$ cat config.mk
export PLATFORM = ihp-sg13g2
export DESIGN_NAME = cla_seq_ctrl
export DESIGN_NICKNAME = d
export VERILOG_FILES = /design/src/rtl/cla_pkg.sv /design/src/rtl/cla4_slice.sv /design/src/rtl/cla_seq_ctrl.sv
export SDC_FILE = /design/constraint.sdc
export NUM_CORES = 1
export LEC_CHECK = 0
export BUFFER_PORTS_ARGS = -buffer_cell sg13g2_buf_4
export CAP_MARGIN = 20
export CORE_ASPECT_RATIO = 1.25
export CORE_UTILIZATION = 35
export DETAILED_ROUTE_END_ITERATION = 12
export GPL_TIMING_DRIVEN = 0
export HOLD_SLACK_MARGIN = 0.06
export PLACE_DENSITY = 0.58
export SYNTH_ARGS = -nofsm -noshare
export SYNTH_HDL_FRONTEND = slang
export SYNTH_HIERARCHICAL = 1
export SYNTH_SLANG_ARGS = --single-unit
export TNS_END_PERCENT = 10
$ cat constraint.sdc
create_clock -name clk -period 1.9 [get_ports clk]
set_clock_uncertainty 0.2 [all_clocks]
set_input_delay 0.095 -clock clk [delete_from_list [all_inputs] [get_ports clk]]
set_output_delay 0.095 -clock clk [all_outputs]
set_load 0.1 [all_outputs]
$ cat src/rtl/cla_pkg.sv
// Shared types and helpers for the sequential carry-lookahead adder.
package cla_pkg;

  typedef enum logic [1:0] {
    IDLE = 2'd0,
    RUN  = 2'd1,
    DONE = 2'd2
  } state_e;

  localparam int SLICE_W = 4;

  // Bits needed to index n items, never less than 1.
  function automatic int clog2(input int n);
    int w;
    w = 0;
    while ((1 << w) < n) w++;
    return (w < 1) ? 1 : w;
  endfunction

endpackage

$ cat src/rtl/cla4_slice.sv
// Combinational 4-bit carry-lookahead slice; c3 is the carry into bit 3.
module cla4_slice (
  input  logic [3:0] a,
  input  logic [3:0] b,
  input  logic       c0,
  output logic [3:0] f,
  output logic       c4,
  output logic       c3
);

  logic [3:0] g;
  logic [3:0] p;
  logic       c1;
  logic       c2;

  always_comb begin
    g  = a & b;
    p  = a ^ b;
    c1 = g[0] | (p[0] & c0);
    c2 = g[1] | (p[1] & g[0]) | (p[1] & p[0] & c0);
    c3 = g[2] | (p[2] & g[1]) | (p[2] & p[1] & g[0]) | (p[2] & p[1] & p[0] & c0);
    c4 = g[3] | (p[3] & g[2]) | (p[3] & p[2] & g[1]) | (p[3] & p[2] & p[1] & g[0])
       | (p[3] & p[2] & p[1] & p[0] & c0);
    f  = p ^ {c3, c2, c1, c0};
  end

endmodule

$ cat src/rtl/cla_seq_ctrl.sv
// Multi-cycle WIDTH-bit adder sequencing one shared 4-bit CLA slice LSB first.
// Define CLA_SEQ_OVF_EN to add the signed-overflow output ovf.
module cla_seq_ctrl
  import cla_pkg::*;
#(
  parameter int WIDTH = 16
) (
  input  logic             clk,
  input  logic             rst_n,
  input  logic             in_valid,
  output logic             in_ready,
  input  logic [WIDTH-1:0] x,
  input  logic [WIDTH-1:0] y,
  input  logic             cin,
  output logic             out_valid,
  input  logic             out_ready,
  output logic [WIDTH-1:0] sum,
  output logic             cout
`ifdef CLA_SEQ_OVF_EN
  ,
  output logic             ovf
`endif
);

  localparam int NSLICE = WIDTH / SLICE_W;
  localparam int IDXW   = clog2(NSLICE);
  localparam logic [IDXW-1:0] IDX_LAST = IDXW'(NSLICE - 1);

  state_e            state_q, state_d;
  logic [WIDTH-1:0]  x_q, x_d;
  logic [WIDTH-1:0]  y_q, y_d;
  logic [WIDTH-1:0]  sum_q, sum_d;
  logic              carry_q, carry_d;
  logic              cout_q, cout_d;
  logic [IDXW-1:0]   idx_q, idx_d;

  logic [SLICE_W-1:0] slice_a;
  logic [SLICE_W-1:0] slice_b;
  logic [SLICE_W-1:0] slice_f;
  logic               slice_c4;

  assign slice_a = x_q[SLICE_W*idx_q +: SLICE_W];
  assign slice_b = y_q[SLICE_W*idx_q +: SLICE_W];

`ifdef CLA_SEQ_OVF_EN
  logic slice_c3;
  logic ovf_q, ovf_d;

  cla4_slice u_slice (
    .a  (slice_a),
    .b  (slice_b),
    .c0 (carry_q),
    .f  (slice_f),
    .c4 (slice_c4),
    .c3 (slice_c3)
  );
`else
  cla4_slice u_slice (
    .a  (slice_a),
    .b  (slice_b),
    .c0 (carry_q),
    .f  (slice_f),
    .c4 (slice_c4),
    .c3 ()
  );
`endif

  always_comb begin
    state_d = state_q;
    x_d     = x_q;
    y_d     = y_q;
    sum_d   = sum_q;
    carry_d = carry_q;
    cout_d  = cout_q;
    idx_d   = idx_q;
`ifdef CLA_SEQ_OVF_EN
    ovf_d   = ovf_q;
`endif
    unique case (state_q)
      IDLE: begin
        if (in_valid) begin
          x_d     = x;
          y_d     = y;
          carry_d = cin;
          idx_d   = '0;
          state_d = RUN;
        end
      end
      RUN: begin
        sum_d[SLICE_W*idx_q +: SLICE_W] = slice_f;
        carry_d = slice_c4;
        idx_d   = idx_q + 1'b1;
        if (idx_q == IDX_LAST) begin
          cout_d  = slice_c4;
`ifdef CLA_SEQ_OVF_EN
          ovf_d   = slice_c3 ^ slice_c4;
`endif
          state_d = DONE;
        end
      end
      DONE: begin
        if (out_ready) state_d = IDLE;
      end
      default: state_d = IDLE;
    endcase
  end

  always_ff @(posedge clk or negedge rst_n) begin
    if (!rst_n) begin
      state_q <= IDLE;
      x_q     <= '0;
      y_q     <= '0;
      sum_q   <= '0;
      carry_q <= 1'b0;
      cout_q  <= 1'b0;
      idx_q   <= '0;
    end else begin
      state_q <= state_d;
      x_q     <= x_d;
      y_q     <= y_d;
      sum_q   <= sum_d;
      carry_q <= carry_d;
      cout_q  <= cout_d;
      idx_q   <= idx_d;
    end
  end

`ifdef CLA_SEQ_OVF_EN
  always_ff @(posedge clk or negedge rst_n) begin
    if (!rst_n) ovf_q <= 1'b0;
    else        ovf_q <= ovf_d;
  end

  assign ovf = ovf_q;
`endif

  assign in_ready  = (state_q == IDLE);
  assign out_valid = (state_q == DONE);
  assign sum       = sum_q;
  assign cout      = cout_q;

endmodule

==> flow_summary.yaml, run 1 <==
layout:
  share_of_final_layout_standard_cells_stronger_than_drive_strength_1: 0.294
  antennaDiodeCount: 0
  area_delta_synth_final_pct: 39.8
  design_area_um2: 6340
  design.final.nets: 336
  most-common-layout-cells: "sg13g2_buf_4, sg13g2_dfrbpq_1, sg13g2_mux2_1"
  mostFrequentLayoutCell: "sg13g2_buf_4"
placed_design:
  placement.io_buffers: 55
  dpl-instance-area_um2: 5440
  estimated_wirelength_of_the_detail_placed_design_mm: 6.33
  gp_congestion: 0.485
floorplanning:
  fp.dieArea_um2: 22200
  tap_cells: 0
  die_height_um: 162
  boundaryPins: 56
  floorplan.core_area_um2: 12600
  placementRows: 33
  floorplan.initialDensity: 0.359
  die_x_um: 137
cts:
  clock_latency_ps: 230
  max-clock-path-buffers: 2
  path_clk_slew_ps: 50
  cts_buffers: 9
  cts_max_level: 3
  cts_tree: "done"
  clockRootBuffer: "sg13g2_buf_4"
  numClockSinks: 54
sta:
  timing.fmax_mhz: 564
  finalCriticalPeriod_ps: 1770
  fanout_violations: 0
  post-route-period-util: 0.933
  hold_viol_final: 0
  setup_repair_after_global_routing_missed_its_margin: "no"
  timing.slew.headroom: 0.893
  finalSetupViolCount: 0
  timing.final.max_slew_violations: 0
  pin_slew_with_the_least_headroom_to_its_limit_ps: 269
yosys:
  post_synth_inst_count: 171
  yosys_warnings: 4
  synthesized_area_per_cell_um2: 26.5
  netlist_area_um2: 4530
  synth_nets: 208
drt:
  drt-wirelength-per-cell_um: 28.3
  postRouteAntennaNets: 0
  vias: 1687
  routed_via_density: 5.64
  drt_pass1_iterations: 4
  drt_iter0_drc: 97
  detail_route.drc_violations: 0
  drt_wl_total_mm: 8.45
min_path:
  min_path_type: "reg -> reg"
worst_setup_path:
  reg2reg_setup_slack_ps: 130
  path_max_fanout: 8
  worst_ep_required_time_ps: 1810
  critical_path.endpoint_type: "register"
  startpoint_type: "register"
  setup.worst_path.class: "reg -> reg"
  critical_path_arrival_ps: 1690
job:
  max_cap_viol_count: 0
global_route:
  grtUsageTotal: 0.0545
  grt_antenna_before_repair: 0
  number_of_global_route_vias_before_repair: 1909
  grt-ovfl-total: 0
  global_route_wire_length_before_repair_mm: 13.1
  grt_start_max_net_pins: 9
run_status:
  outcome: "finished, final reports clean"
-- final timing paths --
| check | startpoint | end | depth (start not counted) |
|---|---|---|---|
| max | idx_q[0] | sum[14] | 10 |
| min | x_q[4] | x_q[4] | 1 |
| max reg2reg | idx_q[0] | sum[14] | 10 |
| min reg2reg | x_q[4] | x_q[4] | 1 |
| max in group asynchronous | rst_n | y_q[1] | 5 |
| min in group asynchronous | rst_n | x_q[2] | 3 |
-- worst max-delay path, stage by stage (launching register included) --
cell and delay, ps:
sg13g2_dfrbpq_2 200, sg13g2_buf_2 100, sg13g2_buf_8 110, sg13g2_mux4_1 260
sg13g2_o21ai_1 100, sg13g2_buf_2 120, sg13g2_buf_1 80, sg13g2_a21oi_1 60
sg13g2_a21oi_1 90, sg13g2_xnor2_1 170, sg13g2_mux2_1 140
-- cell type report --
cell class	instances	area, um2
clock inverters	2	10.9
flip-flops and latches	54	2650
repair buffers	117	1620
fillers	692	6300
plain buffers	9	160
clock buffers	9	131
multi-input cells	108	1770
-- state kept, by name (all words and copies together), names as in the netlist --
signal   flops
sum         16
carry_q      1
idx_q        2
state_q      2
y_q         16
x_q         16
cout         1
-- stage by stage --
step | setup TNS (ps) | worst slack, ps | hold slack [ps] | instances | utilization
2_1_floorplan | 0 | 153 | -7.99 | 171 | -
3_3_place_gp | -608 | -112 | 89.8 | 226 | 0.422
3_5_place_dp | -3950 | -381 | 89.9 | 241 | 0.431
4_1_cts | 0 | 8.78 | 124 | 294 | 0.495
5_1_grt | 0 | 25.9 | 133 | 299 | 0.502
6_report | 0 | 127 | 119 | 299 | 0.502
-- layer usage --
metal,vias up,routed length [um],GRT usage
Metal1,927,-,-
Metal4,0,83,0
Metal3,17,3570,0.0825
Metal5,-,0,0
Metal2,743,4790,0.141
-- what timing repair did --
item / CTS / global route
hold buffers: 38 / 0
gates resized for setup: 4 / 7
pin swaps: 3 / 2
endpoints found under the hold margin: 37 / 0
endpoints found under the setup margin: 18 / 10
setup buffers: 4 / 5
Power of run 1 is not shown: default switching activity piles up to over one toggle a cycle in this logic, so the estimate is an artifact.
==> run 2: changes to the inputs <==
--- a/config.mk
+++ b/config.mk
@@ -7,12 +7,15 @@
 export LEC_CHECK = 0
 export BUFFER_PORTS_ARGS = -buffer_cell sg13g2_buf_4
 export CAP_MARGIN = 20
+export CELL_PAD_IN_SITES_DETAIL_PLACEMENT = 1
+export CELL_PAD_IN_SITES_GLOBAL_PLACEMENT = 2
 export CORE_ASPECT_RATIO = 1.25
+export CORE_MARGIN = 20
 export CORE_UTILIZATION = 35
 export DETAILED_ROUTE_END_ITERATION = 12
 export GPL_TIMING_DRIVEN = 0
 export HOLD_SLACK_MARGIN = 0.06
-export PLACE_DENSITY = 0.58
+export PLACE_DENSITY = 0.75
 export SYNTH_ARGS = -nofsm -noshare
 export SYNTH_HDL_FRONTEND = slang
 export SYNTH_HIERARCHICAL = 1
==> run 2 against run 1 <==
Worst hold slack better by 4.4 ps. Utilization grew 1.3 points. Critical path depth unchanged. Register-to-register slack about the same. First-iteration DRC count down 68%. Non-clock buffer count decreased by 2. Critical endpoint is now carry_q. Maximum frequency rose by 0.64%. Sequential share of layout area increased by 0.19 points. Routed wire length rose by 8.3%. Final area shrank 0.46%.
==> flow_summary.yaml, run 2 (synthesized netlist as in run 1, its figures left out) <==
drt:
  metal3_length_mm: 3.99
  vias: 1718
  top_layer: "Metal4"
  drt_pass1_iterations: 4
  drt_wl_total_mm: 9.15
  routed_metal2_length_mm: 5.14
  drt-wirelength-per-cell_um: 30.8
  postRouteAntennaNets: 0
  routed_via_density: 5.78
  drt_iter0_drc: 31
  wl_metal4_um: 18
  detail_route.drc_violations: 0
worst_setup_path:
  critical_path_arrival_ps: 1680
  worst_path_max_delay_cell: "sg13g2_mux4_1"
  cp.buffers_inverters: 3
  critical_path.endpoint_type: "register"
  reg2reg_depth: 10
  reg2reg_setup_slack_ps: 140
  startpoint_type: "register"
  r2r_start: "idx_q[0]"
  setup.worst_path.class: "reg -> reg"
  critical_path.max_stage_delay_ps: 260
  worst_ep_required_time_ps: 1820
  timing.rr.end: "carry_q"
  cp_cell_sequence: "buf_2 > buf_8 > mux4_1 > o21ai_1 > buf_1 > a21oi_2 > nor4_1 > nor3_1 > a22oi_1 > nand2_1"
  crit_family: "simple AND/OR/NAND/NOR gates"
  path_max_fanout: 8
sta:
  pin_slew_with_the_least_headroom_to_its_limit_ps: 304
  post-route-period-util: 0.927
  timing.fmax_mhz: 568
  finalCriticalPeriod_ps: 1760
  finalSetupViolCount: 0
  hold_viol_final: 0
  timing.final.max_slew_violations: 0
  holdWs_ps: 123
  timing.slew.headroom: 0.879
  fanout_violations: 0
  setup_repair_after_global_routing_missed_its_margin: "no"
floorplanning:
  fp.dieArea_um2: 23700
  floorplan.initialDensity: 0.370
  die_height_um: 167
  tap_cells: 0
  die_x_um: 142
  boundaryPins: 56
  placementRows: 32
  floorplan.core_area_um2: 12300
cts:
  cts_buffers: 9
  path_clk_slew_ps: 50
  max-clock-path-buffers: 2
  cts_max_level: 3
  clockRootBuffer: "sg13g2_buf_4"
  numClockSinks: 54
  cts_tree: "done"
  clock_latency_ps: 240
global_route:
  number_of_global_route_vias_before_repair: 1955
  grtUsageTotal: 0.0545
  grt_start_max_net_pins: 9
  grt_antenna_before_repair: 0
  global_route_wire_length_before_repair_mm: 14.1
  grt-ovfl-total: 0
layout:
  share_of_final_layout_standard_cells_stronger_than_drive_strength_1: 0.279
  mostFrequentLayoutCell: "sg13g2_buf_4"
  area_delta_synth_final_pct: 39.2
  most-common-layout-cells: "sg13g2_buf_4, sg13g2_dfrbpq_1, sg13g2_mux2_1"
  design.final.nets: 334
  antennaDiodeCount: 0
  design_area_um2: 6310
min_path:
  min_to: "x_q[9]"
  min_path_type: "reg -> reg"
  hp-start: "x_q[9]"
  hold_path_depth: 1
placed_design:
  estimated_wirelength_of_the_detail_placed_design_mm: 6.60
  placement.io_buffers: 55
  gp_congestion: 0.526
  dpl-instance-area_um2: 5440
power_and_ir_drop:
  static-leakage-power_nw: 404
  peak_supply_drop_v: 0.0107
  power.density_nw_per_um2: 944
job:
  max_cap_viol_count: 0
run_status:
  outcome: "finished, final reports clean"
-- run 2: how the worst max path moves through the flow --
stage / startpoint / end / slack [ps] / cells after the start
floorplan: idx_q[0] / sum[11] / 150 / 7
global placement: idx_q[0] / sum[7] / -130 / 7
detailed placement: idx_q[0] / sum[7] / -360 / 8
CTS: idx_q[0] / sum[11] / 40 / 8
global route: idx_q[0] / carry_q / 10 / 10
finish: idx_q[0] / carry_q / 140 / 10
-- run 2: metal layers --
layer,global-route usage,vias to the layer above
Metal1,-,924
Metal5,0,-
Metal3,0.0822,6
Metal2,0.142,788
Metal4,0,0
-- run 2: final cells by class --
type | count | area [um2]
multi-input cells | 108 | 1740
clock inverters | 2 | 10.9
repair buffers | 115 | 1620
flip-flops and latches | 54 | 2650
clock buffers | 9 | 131
plain buffers | 9 | 160
fillers | 739 | 5940
-- run 2: worst register-to-register path, stage by stage (launching register included) --
cell and delay (ps):
sg13g2_dfrbpq_2 190, sg13g2_buf_2 90, sg13g2_buf_8 110, sg13g2_mux4_1 260
sg13g2_o21ai_1 160, sg13g2_buf_1 120, sg13g2_a21oi_2 80, sg13g2_nor4_1 180
sg13g2_nor3_1 100, sg13g2_a22oi_1 100, sg13g2_nand2_1 60
-- run 2: through the flow --
step / TNS (ps) / instances / utilization / total power, W / worst slack [ps]
2_1_floorplan: 0 / 171 / - / 0.00473 / 153
3_3_place_gp: -791 / 226 / 0.435 / 0.00535 / -129
3_5_place_dp: -3720 / 241 / 0.444 / 0.00542 / -361
4_1_cts: 0 / 295 / 0.512 / 0.00598 / 44.4
5_1_grt: 0 / 297 / 0.515 / 0.00629 / 14.6
6_report: 0 / 297 / 0.515 / 0.00595 / 138
-- run 2: what timing repair did --
action | in CTS | in global routing
setup buffers | 4 | 2
pin swaps | 3 | 2
hold buffers | 39 | 0
cloned | 0 | 0
resized for setup | 6 | 3
hold endpoints to repair | 41 | 0
setup endpoints to repair | 14 | 10
-- run 2: report_power, final --
part	switching, W	total [W]	internal [W]
combinational	0.00158	0.00296	0.00138
sequential	0.000217	0.00258	0.00236
clock	0.000237	0.000415	0.000178
No activity file was read; power rests on OpenSTA's default activity.
==> run 3: changes to the inputs <==
--- a/config.mk
+++ b/config.mk
@@ -15,7 +15,7 @@
 export DETAILED_ROUTE_END_ITERATION = 12
 export GPL_TIMING_DRIVEN = 0
 export HOLD_SLACK_MARGIN = 0.06
-export PLACE_DENSITY = 0.75
+export PLACE_DENSITY = 0.72
 export SYNTH_ARGS = -nofsm -noshare
 export SYNTH_HDL_FRONTEND = slang
 export SYNTH_HIERARCHICAL = 1
==> constraint.sdc (replaced) <==
create_clock -name clk -period 1.87 [get_ports clk]
set_clock_uncertainty 0.2 [all_clocks]
set_input_delay 0.0935 -clock clk [delete_from_list [all_inputs] [get_ports clk]]
set_output_delay 0.0935 -clock clk [all_outputs]
set_load 0.1 [all_outputs]
==> run 3 against run 2 <==
Final area increased by 0.72%. Utilization increased by 0.37 points. Total power increased by 2.3%. Routed wire length decreased by 2.0%. First-iteration DRC count increased by 71%. Non-clock buffer count increased by 1. Final cell count increased by 0.34%. Clock power about the same. Via count decreased by 0.29%. Setup slack improved by 30 ps. Critical endpoint is now sum[2]. Largest cell class unchanged.
==> flow_summary.yaml, run 3 (synthesized netlist as in run 1, its figures left out) <==
worst_setup_path:
  worst_ep_required_time_ps: 1790
  worst_path_max_delay_cell: "sg13g2_dfrbpq_1"
  cp.buffers_inverters: 4
  reg2reg_depth: 10
  cp_cell_sequence: "buf_1 > buf_8 > mux4_1 > o21ai_1 > buf_2 > buf_1 > a21oi_1 > a21oi_2 > xnor2_1 > mux2_1"
  critical_path.max_stage_delay_ps: 220
  startpoint_type: "register"
  reg2reg_setup_slack_ps: 170
  cpMostUsedCell: "sg13g2_buf_1"
  critical_path_arrival_ps: 1620
  setup.worst_path.class: "reg -> reg"
  critical_path.endpoint_type: "register"
  r2r_start: "idx_q[1]"
  path_max_fanout: 8
  timing.rr.end: "sum[2]"
  crit_family: "buffers and inverters"
drt:
  routed_via_density: 5.75
  drt_iter0_drc: 53
  drt-wirelength-per-cell_um: 30.1
  postRouteAntennaNets: 0
  drt_wl_total_mm: 8.96
  drt_pass1_iterations: 4
  detail_route.drc_violations: 0
  vias: 1713
cts:
  clock_latency_ps: 240
  cts_tree: "done"
  cts_buffers: 9
  path_clk_slew_ps: 50
  numClockSinks: 54
  max-clock-path-buffers: 2
  cts_max_level: 3
  clockRootBuffer: "sg13g2_buf_4"
layout:
  most-common-layout-cells: "sg13g2_buf_4, sg13g2_dfrbpq_1, sg13g2_mux2_1"
  share_of_final_layout_standard_cells_stronger_than_drive_strength_1: 0.285
  design.final.nets: 335
  area_delta_synth_final_pct: 40.2
  finish.cell_count_without_fillers: 298
  mostFrequentLayoutCell: "sg13g2_buf_4"
  antennaDiodeCount: 0
power_and_ir_drop:
  peak_supply_drop_v: 0.0106
  static-leakage-power_nw: 407
  power.density_nw_per_um2: 959
  total_power_w: 0.00609
sta:
  pin_slew_with_the_least_headroom_to_its_limit_ps: 299
  setup_repair_after_global_routing_missed_its_margin: "no"
  timing.slew.headroom: 0.881
  timing.final.max_slew_violations: 0
  hold_viol_final: 0
  fanout_violations: 0
  finalSetupTns_ps: 0
  finalCriticalPeriod_ps: 1700
  timing.fmax_mhz: 588
  post-route-period-util: 0.910
  finalSetupViolCount: 0
placed_design:
  dpl.cell_count: 241
  placement.io_buffers: 55
  estimated_wirelength_of_the_detail_placed_design_mm: 6.64
  gp_congestion: 0.515
floorplanning:
  floorplan.initialDensity: 0.370
  floorplan.core_area_um2: 12300
  tap_cells: 0
  die_x_um: 142
  boundaryPins: 56
  fp.dieArea_um2: 23700
  die_height_um: 167
  placementRows: 32
run_status:
  outcome: "finished, final reports clean"
global_route:
  grt_antenna_before_repair: 0
  number_of_global_route_vias_before_repair: 1961
  grtUsageTotal: 0.0544
  grt-ovfl-total: 0
  grt_start_max_net_pins: 9
  global_route_wire_length_before_repair_mm: 14.0
job:
  max_cap_viol_count: 0
min_path:
  min_to: "x_q[0]"
  hp-start: "x_q[0]"
  min_path_type: "reg -> reg"
  hold_path_depth: 1
run 3: changes by cell type in the layout (fill, tap and decap cells not counted), sizes merged:
cell | previous run | this run
dlygate4sd3 | 39 | 40
run 3: how the worst max path moves through the flow:
stage / start / end / slack (ps) / depth (start not counted)
after floorplan: idx_q[0] / sum[11] / 120 / 7
after global placement: idx_q[0] / sum[11] / -140 / 7
after detailed placement: idx_q[0] / sum[11] / -410 / 8
after CTS: idx_q[0] / sum[11] / 2 / 8
after global routing: idx_q[1] / sum[3] / 40 / 9
final: idx_q[1] / sum[2] / 170 / 10
run 3: area by class of cell:
type / count / area, um2
clock inverter: 2 / 10.9
sequential: 54 / 2650
fill: 716 / 5900
buffer: 8 / 151
clock buffer: 9 / 131
timing repair buffer: 117 / 1670
multi-input combinational: 108 / 1740
run 3: timing repair:
action / CTS / global route
resized for setup: 6 / 6
endpoints found under the setup margin: 18 / 14
setup buffers: 3 / 4
hold buffers: 40 / 0
endpoints found under the hold margin: 41 / 0
pin swaps: 2 / 5
run 3: metal layers:
| metal | global-route usage | vias up | wire, um | share of wire |
|---|---|---|---|---|
| Metal1 | - | 929 | - | - |
| Metal3 | 0.0838 | 18 | 4060 | 0.45 |
| Metal5 | 0 | - | 0 | 0 |
| Metal4 | 0 | 0 | 75 | 0.0084 |
| Metal2 | 0.140 | 766 | 4830 | 0.54 |
run 3: through the flow:
step                setup WS, ps  hold WS, ps  area [um2]   util
floorplan                    123        -9.49        4530      -
global placement            -140         87.7        5330  0.435
detailed placement          -410         89.2        5440  0.444
CTS                         2.08          126        6280  0.513
global route                35.4          129        6350  0.519
finish                       168          121        6350  0.519
run 3: where the power goes:
part           switching (W)  internal (W)
clock               0.000234      0.000181
combinational        0.00160       0.00144
sequential          0.000229       0.00240
total                0.00206       0.00403
